`config.mk`:
```
export PLATFORM = ihp-sg13g2
export DESIGN_NAME = flasher_datapath
export DESIGN_NICKNAME = d
export VERILOG_FILES = /design/src/rtl/flasher_datapath.sv
export SDC_FILE = /design/constraint.sdc
export NUM_CORES = 1
export LEC_CHECK = 0
export CORE_MARGIN = 18
export CORE_UTILIZATION = 38
export DETAILED_ROUTE_END_ITERATION = 6
export DONT_BUFFER_PORTS = 1
export PLACE_DENSITY = 0.68
export SLEW_MARGIN = 5
export SYNTH_ARGS = -nofsm -noshare
export SYNTH_HDL_FRONTEND = slang
export SYNTH_SLANG_ARGS = --single-unit
```
`constraint.sdc`:
```
create_clock -name clk -period 1.3 [get_ports clk]
set_input_delay 0.13 -clock clk [delete_from_list [all_inputs] [get_ports clk]]
set_output_delay 0.13 -clock clk [all_outputs]
set_load 0.01 [all_outputs]
```
`src/rtl/flasher_datapath.sv`:
```
// Datapath for the LED flasher: registered main state, saturating 5-bit counter,
// flick button synchronizer, kickback decode and a thermometer-coded LED register.
module flasher_datapath #(
  parameter int SYNC_STAGES = 2,
  parameter int LED_NUM     = 16
) (
  input  logic               clk,
  input  logic               rst,
  input  logic               flick_in,
  input  logic [2:0]         main_state_n,
  input  logic [4:0]         counter_load,
  input  logic               counter_load_en,
  input  logic [1:0]         count_state,
  output logic [2:0]         main_state,
  output logic [4:0]         counter,
  output logic               flick,
  output logic               kickback_match,
  output logic [LED_NUM-1:0] led
);

  typedef enum logic [2:0] {
    INIT       = 3'd0,
    ONLED0_15  = 3'd1,
    OFFLED15_5 = 3'd2,
    ONLED5_10  = 3'd3,
    OFFLED10_0 = 3'd4,
    ONLED0_5   = 3'd5,
    OFFLED5_0  = 3'd6
  } state_e;

  localparam logic [1:0] COUNT_UP_EN   = 2'd1;
  localparam logic [1:0] COUNT_DOWN_EN = 2'd2;

  state_e                   state_q, state_d;
  logic [4:0]               counter_q, counter_d;
  logic [LED_NUM-1:0]       led_q, led_d;
  logic [SYNC_STAGES-1:0]   sync_q, sync_d;

  // Encoding 7 is not a legal state; fall back to INIT.
  always_comb begin
    state_d = INIT;
    if (main_state_n != 3'd7) state_d = state_e'(main_state_n);
  end

  // Load has priority over counting; count_state=3 behaves as disabled.
  always_comb begin
    counter_d = counter_q;
    if (counter_load_en) begin
      counter_d = counter_load;
    end else if (count_state == COUNT_UP_EN) begin
      if (counter_q != 5'd31) counter_d = counter_q + 5'd1;
    end else if (count_state == COUNT_DOWN_EN) begin
      if (counter_q != 5'd0) counter_d = counter_q - 5'd1;
    end
  end

  // LEDs are built from next-cycle values so they line up with counter/state.
  always_comb begin
    led_d = '0;
    if (state_d != INIT) begin
      for (int i = 0; i < LED_NUM; i++) begin
        led_d[i] = (counter_d > 5'(i));
      end
    end
  end

  always_comb begin
    sync_d = {sync_q[SYNC_STAGES-2:0], flick_in};
  end

  always_ff @(posedge clk) begin
    if (rst) begin
      state_q   <= INIT;
      counter_q <= '0;
      led_q     <= '0;
      sync_q    <= '0;
    end else begin
      state_q   <= state_d;
      counter_q <= counter_d;
      led_q     <= led_d;
      sync_q    <= sync_d;
    end
  end

  assign main_state = state_q;
  assign counter    = counter_q;
  assign led        = led_q;
  assign flick      = sync_q[SYNC_STAGES-1];

  // Decoded only from registers, so flick_in never reaches an output combinationally.
  assign kickback_match = flick &&
                          (((state_q == OFFLED15_5) && (counter_q == 5'd5)) ||
                           ((state_q == OFFLED10_0) && (counter_q == 5'd0)));

endmodule

```
# Word level (Yosys, flattened, before mapping)
# Index checks and enable logic that the tools add are counted.
[totals]
reg_bits = 26
in_bits = 14
word_cells = 44
[op_classes]
order_cmp = 16
bitwise = 1
n_reduce_logical = 8
n_addsub = 2
n_mux = 6
eq_ne = 7
[ops]
columns = ["op", "count"]
rows = [
  ["$gt 5x4->1 const B", 8],
  ["$mux 5", 5],
  ["$gt 5x3->1 const B", 4],
  ["$gt 5x1->1 const B", 2],
  ["$gt 5x2->1 const B", 2],
  ["$add 5x1->5 const B", 1],
  ["$eq 5x3->1 const B", 1],
  ["$logic_not 5->1", 1],
  ["$ne 5x5->1 const B", 1],
  ["$reduce_bool 5->1", 1],
  ["$sub 5x1->5 const B", 1],
  ["$eq 3x2->1 const B", 1],
  ["$eq 3x3->1 const B", 1],
  ["$logic_and 1x1->1", 3],
  ["$mux 3", 1],
  ["$ne 3x3->1 const B", 1],
  ["$reduce_bool 3->1", 1],
  ["$eq 2x1->1 const B", 1],
  ["$eq 2x2->1 const B", 1],
  ["$reduce_or 2->1", 1],
  ["$logic_or 1x1->1", 1],
  ["$not 1->1", 1],
]

# Depth between registers and ports, before layout
# Gate-level depths: netlist of the first run.
[logic_depth]
depth_word = 6
depth_mapped = 8
depth_no_buf = 6

# Least setup slack after synthesis of the first run
# OpenSTA, ideal clock, no wires.
[synth_path]
path_type = "reg-to-reg"
startpoint = "register counter_q[0], in the netlist counter[0]"
endpoint = "register led_q[1], in the netlist led[1]"
stages_incl_launch_ff = 8
n_path_buf = 1
period_less_slack_ps = 1287
t_arrival_ps = 1164
required_ps = 1177
setup_time_ps = 123
setup_slack_ps = 13
cell_sequence = "dfrbpq_1 -> buf_16 -> nand2_2 -> or4_1 -> and4_2 -> a221oi_1 -> and2_1 -> a21oi_2"
[synth_via]
elab_chain_len = 6
[synth_rtl]
columns = ["item", "line_no", "rtl"]
rows = [
  ["from (decl)", "35", "logic [4:0] counter_q, counter_d;"],
  ["from (signal assigned)", "79", "counter_q <= counter_d;"],
  ["$sub 5x1->5 or $reduce_bool 5->1 (tied branches)", "53", "if (counter_q != 5'd0) counter_d = counter_q - 5'd1;"],
  ["$mux 5", "53", ""],
  ["$mux 5", "52", "end else if (count_state == COUNT_DOWN_EN) begin"],
  ["$mux 5 *", "50", "end else if (count_state == COUNT_UP_EN) begin"],
  ["$mux 5 *", "48", "if (counter_load_en) begin"],
  ["$gt 5x1->1 *", "62", "led_d[i] = (counter_d > 5'(i));"],
  ["to (signal assigned)", "80", "led_q <= led_d;"],
  ["to (decl)", "36", "logic [LED_NUM-1:0] led_q, led_d;"],
]
# Every way passes the cells marked *; elsewhere a longest branch is shown, timed or not.
# A chain may end at the register's enable or synchronous reset.

# Final worst setup path of the first run
[layout_path]
startpoint = "register counter_q[2], in the netlist counter[2]"
endpoint = "register led_q[6], in the netlist led[6]"
[layout_via]
elab_chain_len = 6
[layout_rtl]
columns = ["item", "line_no"]
rows = [
  ["$sub 5x1->5 or $reduce_bool 5->1 (tied branches)", "53"],
  ["$mux 5", "53"],
  ["$mux 5", "52"],
  ["$mux 5 *", "50"],
  ["$mux 5 *", "48"],
  ["$gt 5x3->1 *", "62"],
]
# Marked as above.

==> results.env, run 1 <==
FIRST_GLOBAL_VIAS=1195
ROUTE.DETAILED.VIAS_PER_INST=5.702
METAL3WIRELENGTH_MM=2.076
DIE-HEIGHT_UM=120.3
POST_SYNTH_INSTANCE_AREA_SQ_UM=2700
STATIC-LEAKAGE-POWER_nW=247.1
DRT-TOTAL-WL_MM=5.204
END_KIND='register'
INSERTEDDIODECOUNT=0
FAILED_CHECKS='setup timing'
FINAL.PERIOD_UTILIZATION=1.029
CLK_LATENCY_NS=0.20
TIMING.MAX_CAP.VIOLATIONS=0
GP_CONGESTION=0.4603
PORT_BUFFERS=0
COREAREA_SQ_UM=6985
PLACEMENTROWS=22
PLACE.DETAILED.INSTANCES=199
CLOCK_SINKS=26
TIMING.CRITICAL_PATH.SLOWEST_STAGE_CELL='dfrbpq_2'
CLKTRANSATPATHREGS_NS=0.06
POST_ROUTE_CELLS_DRIVE_ABOVE_1_SHARE=0.1881
FINAL_PERIOD_MINUS_WORST_SETUP_SLACK_NS=1.338
DETAIL-ROUTE-ANTENNA-NETS=0
SYN_AREA_PER_CELL_SQ_UM=17.31
SLEW_VIOL_FINAL=0
GRT_MAX_DEGREE=15
SYNTH_CELL_TYPE_COUNT=36
SYNTHTOLAYOUTAREAGROWTH_PCT=18.35
SETUP_REPAIR_AFTER_GLOBAL_ROUTING_MISSED_ITS_MARGIN='true'
FILLER_CELL_COUNT=447
GRT_FIRST_PASS_WIRELENGTH_MM=7.696
FLOORPLAN.INITIALDENSITY=0.3865
YOSYSSEQAREASHARE=0.4718
TAPCELL.INSERTED=0
ROUTED-VIA-COUNT=1243
FINAL_NETS=232
FIN_SKEW_NS=0.01442
GRT_ANTENNA_BEFORE_REPAIR=0
OVERFLOW=0
TRITONCTS='done'
METAL4ROUTEDLENGTH_UM=108
SETUP-TNS-FINAL_NS=-0.1138
POWERDENSITY_nW_PER_UM2=550.9
MAX_CLOCK_FREQ_GHz=0.7472
CRITICAL-PATH-MAX-STAGE-DELAY_NS=0.23
DETAILED_PLACE_HPWL_MM=3.956
CLOCK-ROOT-BUFFER='buf_4'
VDD.IR_DROP.WORST_mV=3.792
SYNTH.FF_LATCH_COUNT=26
CTS_INSERTED_BUFFERS=5
YS_WARN_COUNT=1
WORST_HOLD_SLACK_NS=0.01855
ROUTEDWLPERCELL_UM=23.87
ARRIVAL_NS=1.40
CTS.PATH.MAX_BUFFERS=2
LAYOUT_SETUP_WS_NS=-0.03825
NUM_IO_PINS=40
FANOUT_VIOLATIONS=0
DRC_MARKERS=0
GR-USAGE-ALL-LAYERS=0.04859
STARTPOINT_TYPE='register'
DETAIL_ROUTE.WIRELENGTH.METAL2_MM=3.018
FINAL-HOLD-VIOLATION-COUNT=0
SLEW_HEADROOM=0.9116
CLOCK_TREE.HTREE_LEVEL_COUNT=2
POST_LAYOUT_NONFILLER_INSTANCES=218
DRT_PASS1_ITERATIONS=4
CP_MAX_FO=5
TOTAL_POWER_mW=1.760
DESIGN.DIE.AREA_SQ_UM=14470
CRIT_CHAIN='buf_8 -> buf_1 -> nor2_1 -> a22oi_1 -> and4_2 -> a21o_1 -> nand2b_1 -> o21ai_1'
WORST_SLEW_PIN_SLEW_NS=0.2215
DRT_ITER0_MARKERS=102
PLACE_WORST_SETUP_SLACK_NS=-0.02369
CRITPATHKIND='register to register'
DIE_W_UM=120.3
SYNTHFLOPTYPE='dfrbpq_1'
CRITICAL_PATH_DATA_REQUIRED_TIME_NS=1.36
STATUS='complete, but fails checks'
SYNTHCELLS=156
SETUP_VIOL=5
TYPE_OF_THE_TIGHTEST_MIN_DELAY_CHECK='primary input to register'
## stage by stage
step / util / instance area (sq um)
6_report: 0.4574 / 3195
5_1_grt: 0.4574 / 3195
4_1_cts: 0.4348 / 3037
3_5_place_dp: 0.4158 / 2905
3_3_place_gp: 0.4158 / 2905
2_1_floorplan: - / 2881
## worst max-delay path, delay by kind of cell, from the launching register on
kind | cells | cell delay (ns)
AND/OR/NAND/NOR | 3 | 0.39
buffers and inverters | 2 | 0.19
flip-flops | 1 | 0.23
AO/OA/AOI/OAI | 3 | 0.37
## layout make-up
type | count | area [sq um] | share of cell area
inverter | 9 | 48.99 | 0.01533
tie | 26 | 188.7 | 0.05906
multi-input combinational | 110 | 1165 | 0.3646
clock inverter | 2 | 10.89 | 0.003407
timing repair buffer | 40 | 426.4 | 0.1334
sequential | 26 | 1283 | 0.4015
clock buffer | 5 | 72.58 | 0.02271
## flip-flops by register name (all words and copies together) (netlist names)
signal and count:
led 16, counter 5, sync_q 2, main_state 3
## cell usage in the layout (no fill, tap or decap), types with 2 or more instances in the layout
cell type	n
and2_1	3
o21ai_1	8
nand2_2	2
or4_1	3
buf_8	5
nor2b_2	2
and3_1	2
nor2b_1	5
nor2_1	13
a21o_1	8
a221oi_1	6
inv_1	11
dlygate4sd3_1	5
nand2_1	3
a21oi_1	12
dfrbpq_2	5
nand3b_1	2
nand2b_1	6
dfrbpq_1	21
nand3_1	4
a21oi_2	2
nand4_1	2
nor3_1	7
buf_1	25
tiehi	26
a22oi_1	2
buf_4	5
nor2_2	7
buf_2	5
nor3_2	2
## per-layer routing
layer / vias to the layer above / GRT usage / share of wire
Metal1: 660 / - / -
Metal2: 556 / 0.1305 / 0.58
Metal3: 27 / 0.07116 / 0.40
Metal4: 0 / 0 / 0.021
Metal5: - / 0 / 0
## kinds of logic after synthesis
kind of cell    synth area share
compound gates            0.1593
buf+inv                  0.09947
simple gates              0.2614
xor+xnor                0.005376
flops                     0.4718
other cells             0.002688
## power breakdown
group          switching (mW)  total [mW]  internal [mW]
Combinational           0.124       0.244          0.121
Clock                   0.173       0.321          0.147
Sequential             0.0379        1.20           1.16
Total                   0.335        1.76           1.43
## synthesized netlist by cell type (all sizes together) (3+ instances only)
| master | number | share of area |
|---|---|---|
| a21o | 9 | 0.043 |
| a21oi | 14 | 0.049 |
| a221oi | 6 | 0.032 |
| and2 | 4 | 0.013 |
| and3 | 3 | 0.014 |
| buf | 10 | 0.081 |
| dfrbpq | 26 | 0.47 |
| inv | 9 | 0.018 |
| nand2 | 5 | 0.015 |
| nand2b | 7 | 0.026 |
| nand3 | 4 | 0.013 |
| nor2 | 20 | 0.063 |
| nor2b | 7 | 0.025 |
| nor3 | 9 | 0.036 |
| o21ai | 8 | 0.027 |
| or4 | 3 | 0.016 |
## repair_timing
item	CTS	global route
endpoints found under the setup margin	8	15
pin swaps	3	17
hold buffers	2	3
setup buffers	0	8
resized for setup	6	11
hold endpoints to repair	9	2
gates cloned	0	0
## worst paths after layout
kind                   start       endpoint  slack [ns]  depth (start not counted)
max reg2reg       counter[2]         led[6]       -0.04                          8
max               counter[2]         led[6]       -0.04                          8
min          main_state_n[1]  main_state[1]        0.02                          2
min reg2reg        sync_q[0]      sync_q[1]        0.27                          1
Note: power is estimated with default switching activity, not from simulation.
==> run 2: changes to the inputs <==
--- a/config.mk
+++ b/config.mk
@@ -9,6 +9,7 @@
 export CORE_UTILIZATION = 38
 export DETAILED_ROUTE_END_ITERATION = 6
 export DONT_BUFFER_PORTS = 1
+export MAX_ROUTING_LAYER = Metal4
 export PLACE_DENSITY = 0.68
 export SLEW_MARGIN = 5
 export SYNTH_ARGS = -nofsm -noshare
==> run 2 against run 1 <==
Net effect:
- the run still ends with setup timing unresolved
- register-to-register slack about the same
- wire length hardly changed
- core utilization did not move
- first-iteration DRC count up 28%
==> results.env, run 2 (synthesis results as in run 1) <==
FLOORPLAN.INITIALDENSITY=0.3865  # unchanged
TRITONCTS='done'  # unchanged
OVERFLOW=0  # unchanged
FIN_SKEW_NS=0.01319  # was 0.01442 ns
MAX_CLOCK_FREQ_GHz=0.7435  # was 0.7472 GHz
GP_CONGESTION=0.5670  # was 0.4603
CLK_LATENCY_NS=0.20  # about the same
WORST_SLEW_PIN_SLEW_NS=0.2013  # was 0.2215 ns
END_KIND='register'  # unchanged
SETUP-TNS-FINAL_NS=-0.1226  # was -0.1138 ns
DETAIL-ROUTE-ANTENNA-NETS=0  # unchanged
SETUP_REPAIR_AFTER_GLOBAL_ROUTING_MISSED_ITS_MARGIN='true'  # unchanged
STATIC-LEAKAGE-POWER_nW=247.1  # unchanged
INSERTEDDIODECOUNT=0  # unchanged
DETAILED_PLACE_HPWL_MM=3.956  # unchanged
FINAL.PERIOD_UTILIZATION=1.035  # was 1.029
CLOCK_TREE.HTREE_LEVEL_COUNT=2  # unchanged
DIE-HEIGHT_UM=120.3  # unchanged
PORT_BUFFERS=0  # unchanged
FANOUT_VIOLATIONS=0  # unchanged
CLOCK-ROOT-BUFFER='buf_4'  # unchanged
DRT_PASS1_ITERATIONS=4  # unchanged
FINAL-HOLD-VIOLATION-COUNT=0  # unchanged
FINAL_PERIOD_MINUS_WORST_SETUP_SLACK_NS=1.345  # was 1.338 ns
GR-USAGE-ALL-LAYERS=0.06759  # was 0.04859
LARGEST_REGISTER_FF_COUNT=16  # unchanged
DIE_W_UM=120.3  # unchanged
ROUTE.DETAILED.VIAS_PER_INST=5.720  # was 5.702
ROUTED-VIA-COUNT=1247  # was 1243
TAPCELL.INSERTED=0  # unchanged
NUM_IO_PINS=40  # unchanged
DESIGN.DIE.AREA_SQ_UM=14470  # unchanged
LAYOUT_SETUP_WS_NS=-0.04496  # was -0.03825 ns
DRT_ITER0_MARKERS=131  # was 102
CRITICAL_PATH_DATA_REQUIRED_TIME_NS=1.36  # about the same
POST_ROUTE_CELLS_DRIVE_ABOVE_1_SHARE=0.1881  # unchanged
SETUP_VIOL=5  # unchanged
CRITPATHKIND='register to register'  # unchanged
CLOCK_SINKS=26  # unchanged
GRT_FIRST_PASS_WIRELENGTH_MM=7.718  # was 7.696 mm
POWERDENSITY_nW_PER_UM2=550.9  # about the same
ROUTEDWLPERCELL_UM=23.87  # about the same
PLACE.DETAILED.INSTANCES=199  # unchanged
GRT_ANTENNA_BEFORE_REPAIR=0  # unchanged
SLEW_VIOL_FINAL=0  # unchanged
DRC_MARKERS=0  # unchanged
FAILED_CHECKS='setup timing'  # unchanged
FINAL_NETS=232  # unchanged
CP_MAX_FO=5  # unchanged
LAYOUT_COMMONEST_CELL='tiehi'  # unchanged
TIMING.MAX_CAP.VIOLATIONS=0  # unchanged
SLEW_HEADROOM=0.9197  # was 0.9116
TYPE_OF_THE_TIGHTEST_MIN_DELAY_CHECK='primary input to register'  # unchanged
CTS.PATH.MAX_BUFFERS=2  # unchanged
STATUS='complete, but fails checks'  # unchanged
HOLD-PATH-CELL-COUNT=2  # unchanged
GRT_MAX_DEGREE=15  # unchanged
TIMING.REG2REG.WORST_PATH_DEPTH=8  # unchanged
DRT-TOTAL-WL_MM=5.203  # was 5.204 mm
COREAREA_SQ_UM=6985  # unchanged
VDD.IR_DROP.WORST_mV=3.868  # was 3.792 mV
ARRIVAL_NS=1.40  # about the same
PLACEMENTROWS=22  # unchanged
CLKTRANSATPATHREGS_NS=0.06  # about the same
FIRST_GLOBAL_VIAS=1206  # was 1195
HIGHEST_COUNT_CELLS_IN_THE_LAYOUT_IGNORING_FILL_AND_TAPS='tiehi, buf_1, dfrbpq_1, nor2_1, a21oi_1'  # unchanged
CTS_INSERTED_BUFFERS=5  # unchanged
STARTPOINT_TYPE='register'  # unchanged
FILLER_CELL_COUNT=447  # unchanged
SYNTHTOLAYOUTAREAGROWTH_PCT=18.35  # unchanged
POST_LAYOUT_NONFILLER_INSTANCES=218  # unchanged
==> run 2: cell counts in the layout (fill, tap and decap cells not counted) <==
Identical to the previous run, type by type.
==> run 2: final timing paths <==
path                                      start             to  slack, ns
worst max-delay path                 counter[2]         led[6]      -0.04
worst min register to register        sync_q[0]      sync_q[1]       0.27
worst min-delay path            main_state_n[1]  main_state[1]       0.02
worst max register to register       counter[2]         led[6]      -0.04
==> run 2: area by class of cell <==
class	instances	area [sq um]	share of cell area
repair buffers	40	426.4	0.1334
clock inverters	2	10.89	0.003407
inverters	9	48.99	0.01533
flip-flops and latches	26	1283	0.4015
tie cells	26	188.7	0.05906
clock buffers	5	72.58	0.02271
multi-input cells	110	1165	0.3646
==> run 2: report_power, final <==
part | switching [mW] | total (mW) | internal (mW)
clock network | 0.173 | 0.320 | 0.147
logic | 0.124 | 0.245 | 0.121
registers | 0.0381 | 1.20 | 1.16
==> run 2: worst max-delay path, cell delays in order (launching register included) <==
cell and delay [ns]:
dfrbpq_2 0.23, buf_8 0.09, buf_1 0.11, nor2_1 0.05
a22oi_1 0.09, and4_2 0.21, a21o_1 0.16, nand2b_1 0.14
o21ai_1 0.12
==> run 2: through the flow <==
stage	setup slack, ns	util	hold WS [ns]	instance area [sq um]	total power, mW
6_report	-0.04496	0.4574	0.01686	3195	1.760
5_1_grt	-0.1069	0.4574	0.005780	3195	1.831
3_3_place_gp	-0.03626	0.4158	0.1897	2905	1.414
4_1_cts	0.008259	0.4348	0.003214	3037	1.743
2_1_floorplan	0.01304	-	0.2008	2881	1.379
3_5_place_dp	-0.02369	0.4158	0.1877	2905	1.415
==> run 2: repair_timing <==
item / in CTS / in global routing
resized for setup: 6 / 11
cloned: 0 / 0
pin swaps: 3 / 17
hold endpoints to repair: 9 / 2
setup buffers: 0 / 8
setup endpoints to repair: 8 / 15
hold buffers: 2 / 3
==> run 2: layer usage <==
layer / routed length, um / GRT usage / vias up
Metal5: 0 / - / -
Metal4: 84 / 0 / 0
Metal3: 2081 / 0.07141 / 30
Metal2: 3037 / 0.1301 / 556
Metal1: - / - / 661
==> run 3: changes to the inputs <==
--- a/config.mk
+++ b/config.mk
@@ -11,6 +11,7 @@
 export DONT_BUFFER_PORTS = 1
 export MAX_ROUTING_LAYER = Metal4
 export PLACE_DENSITY = 0.68
+export SETUP_SLACK_MARGIN = 0.5
 export SLEW_MARGIN = 5
 export SYNTH_ARGS = -nofsm -noshare
 export SYNTH_HDL_FRONTEND = slang
==> run 3 against run 2 <==
Net effect:
- the flow still finishes with violations (setup timing)
- global-route usage increased by 0.53 points
- die area stayed put
- design area up 4.4%
- clock power is 2% higher
- cell count up 4.6%
- non-clock buffer count grew 9
==> results.env, run 3 (synthesis results as in run 1) <==
STATUS='complete, but fails checks'  # unchanged
FAILED_CHECKS='setup timing'  # unchanged
HIGHEST_COUNT_CELLS_IN_THE_LAYOUT_IGNORING_FILL_AND_TAPS='buf_1, tiehi, dfrbpq_1, buf_2, nor2_2'  # was tiehi, buf_1, dfrbpq_1, nor2_1, a21oi_1
GRT_MAX_DEGREE=15  # unchanged
SETUP_REPAIR_AFTER_GLOBAL_ROUTING_MISSED_ITS_MARGIN='true'  # unchanged
FANOUT_VIOLATIONS=0  # unchanged
PLACE.DETAILED.INSTANCES=195  # was 199
MAX_CLOCK_FREQ_GHz=0.7678  # was 0.7435 GHz
ROUTED-VIA-COUNT=1271  # was 1247
CTS_INSERTED_BUFFERS=5  # unchanged
SLEW_VIOL_FINAL=0  # unchanged
DESIGN.DIE.AREA_SQ_UM=14470  # unchanged
END_KIND='register'  # unchanged
GRT_UTIL_METAL3=0.07468  # was 0.07141
GRT_FIRST_PASS_WIRELENGTH_MM=8.280  # was 7.718 mm
ARRIVAL_NS=1.39  # was 1.40 ns
GP_CONGESTION=0.6120  # was 0.5670
INTERNAL-POWER_mW=1.451  # was 1.425 mW
CRIT_CHAIN='buf_2 -> buf_8 -> or2_1 -> o21ai_1 -> a221oi_1 -> a21o_1 -> a221oi_1 -> buf_1 -> nor2_2'  # was buf_8 -> buf_1 -> nor2_1 -> a22oi_1 -> and4_2 -> a21o_1 -> nand2b_1 -> o21ai_1
FINAL.PERIOD_UTILIZATION=1.002  # was 1.035
SETUP-TNS-FINAL_NS=-0.002354  # was -0.1226 ns
POWER.SHARE.CLOCK=0.182  # about the same
CLOCK_TREE.HTREE_LEVEL_COUNT=2  # unchanged
PLACEMENTROWS=22  # unchanged
FIN_SKEW_NS=0.006592  # was 0.01319 ns
SHARE_SEQ_OF_TOTAL_POWER=0.667  # was 0.679
DRC_MARKERS=0  # unchanged
FLOORPLAN.INITIALDENSITY=0.3865  # unchanged
TAPCELL.INSERTED=0  # unchanged
GRT_ANTENNA_BEFORE_REPAIR=0  # unchanged
LAYOUT_COMMONEST_CELL='buf_1'  # was tiehi
CRITICAL_PATH_DATA_REQUIRED_TIME_NS=1.39  # was 1.36 ns
OVERFLOW=0  # unchanged
DETAIL-ROUTE-ANTENNA-NETS=0  # unchanged
AREA_TAKEN_BY_MULTI_INPUT_LOGIC_GATES_SQ_UM=1205  # was 1165 sq um
COREAREA_SQ_UM=6985  # unchanged
CLKTRANSATPATHREGS_NS=0.05  # was 0.06 ns
DRT-TOTAL-WL_MM=5.328  # was 5.203 mm
FINAL-HOLD-VIOLATION-COUNT=0  # unchanged
FIRST_GLOBAL_VIAS=1250  # was 1206
TIMING.MAX_CAP.VIOLATIONS=0  # unchanged
POST_ROUTE_CELLS_DRIVE_ABOVE_1_SHARE=0.2675  # was 0.1881
CRITPATHKIND='register to register'  # unchanged
CLOCK_SINKS=26  # unchanged
ROUTEDWLPERCELL_UM=23.37  # was 23.87 um
DIE_W_UM=120.3  # unchanged
CP_MAX_FO=7  # was 5
WORST_HOLD_SLACK_NS=0.009162  # was 0.01686 ns
ROUTE.DETAILED.VIAS_PER_INST=5.575  # was 5.720
DIE-HEIGHT_UM=120.3  # unchanged
NUM_IO_PINS=40  # unchanged
POWER.SWITCHING_mW=0.3431  # was 0.3345 mW
STATIC-LEAKAGE-POWER_nW=242.6  # was 247.1 nW
TRITONCTS='done'  # unchanged
CLOCK-ROOT-BUFFER='buf_4'  # unchanged
PORT_BUFFERS=0  # unchanged
SLEW_HEADROOM=0.9177  # was 0.9197
LARGEST_REGISTER_FF_COUNT=16  # unchanged
GR-USAGE-ALL-LAYERS=0.07288  # was 0.06759
PATH_COMMON_CELL='a221oi_1'
R2R_SETUP_SLK_NS=-0.002  # was -0.04 ns
POWERDENSITY_nW_PER_UM2=537.8  # was 550.9 nW/um^2
TIMING.CRITICAL_PATH.SLOWEST_STAGE_CELL='dfrbpq_2'  # unchanged
WORST_SLEW_PIN_SLEW_NS=0.2064  # was 0.2013 ns
CRITICAL-PATH-MAX-STAGE-DELAY_NS=0.22  # was 0.23 ns
STARTPOINT_TYPE='register'  # unchanged
DRT_PASS1_ITERATIONS=4  # unchanged
GRT_MOST_USED_LAYER='Metal2'  # unchanged
CLK_LATENCY_NS=0.20  # about the same
FINAL_PERIOD_MINUS_WORST_SETUP_SLACK_NS=1.302  # was 1.345 ns
LAYOUT_SETUP_WS_NS=-0.002354  # was -0.04496 ns
FINAL_CELL_AREA_SQ_UM=3337  # was 3195 sq um
GLOBALROUTEMETAL4UTIL=0  # unchanged
GRT_USE_METAL2=0.1434  # was 0.1301
PLACEMENT.CELL_AREA_SQ_UM=2894  # was 2905 sq um
DETAILED_PLACE_HPWL_MM=3.975  # was 3.956 mm
DRT_ITER0_MARKERS=62  # was 131
SYNTHTOLAYOUTAREAGROWTH_PCT=23.59  # was 18.35%
CTS.PATH.MAX_BUFFERS=2  # unchanged
REGISTER_AREA_SQ_UM=1283  # unchanged
SETUP_VIOL=1  # was 5
TYPE_OF_THE_TIGHTEST_MIN_DELAY_CHECK='primary input to register'  # unchanged
INSERTEDDIODECOUNT=0  # unchanged
POWER.COMBINATIONAL.FRACTION=0.152  # was 0.139
POST_LAYOUT_NONFILLER_INSTANCES=228  # was 218
FINAL_NETS=241  # was 232
FILLER_CELL_COUNT=431  # was 447
VDD.IR_DROP.WORST_mV=5.775  # was 3.868 mV
NETSWITCHINGFRACTION=0.1912  # was 0.1900
[run 3: power groups by stage]
stage	combinational (mW)	sequential (mW)	clock (mW)
after floorplan	0.185	1.20	0
after global placement	0.200	1.22	0
after detailed placement	0.202	1.22	0
after CTS	0.240	1.20	0.338
after global routing	0.303	1.20	0.368
final	0.272	1.20	0.326
[run 3: repair_timing]
item                                    4_1_cts  5_1_grt
endpoints found under the setup margin       22       22
pin swaps                                    19       11
resized for setup                            17       17
hold buffers                                  1        1
setup buffers                                19        4
hold endpoints to repair                      8        1
[run 3: critical path: cells and delay by family, from the launching register on]
| family | cells | cell delay, ns |
|---|---|---|
| flops | 1 | 0.22 |
| compound gates | 4 | 0.53 |
| buf+inv | 3 | 0.29 |
| simple gates | 2 | 0.15 |
[run 3: path summary, 6_finish.rpt]
kind	start	endpoint	cells past startpoint
worst max register to register	counter[1]	led[10]	9
worst min-delay path	main_state_n[1]	main_state[2]	1
worst max-delay path	counter[1]	led[10]	9
worst min register to register	sync_q[0]	sync_q[1]	1
[run 3: per-layer routing]
| layer | up-vias | routed length, um |
|---|---|---|
| Metal4 | 0 | 97 |
| Metal5 | - | 0 |
| Metal1 | 681 | - |
| Metal2 | 569 | 3143 |
| Metal3 | 21 | 2087 |
[run 3: layout make-up]
| type | count | share of cell area |
|---|---|---|
| repair buffers | 49 | 0.1555 |
| clock inverters | 2 | 0.003263 |
| flip-flops and latches | 26 | 0.3844 |
| inverters | 9 | 0.01523 |
| multi-input cells | 110 | 0.3611 |
| tie cells | 26 | 0.05655 |
| clock buffers | 6 | 0.02393 |
[run 3: stage by stage]
step / power (mW) / utilization / setup slack, ns
after detailed placement: 1.417 / 0.4143 / -0.01116
after floorplan: 1.388 / - / 0.09736
final: 1.795 / 0.4777 / -0.002354
after global placement: 1.415 / 0.4143 / 0.005376
after global routing: 1.873 / 0.4777 / -0.1024
after CTS: 1.778 / 0.4587 / 0.06038
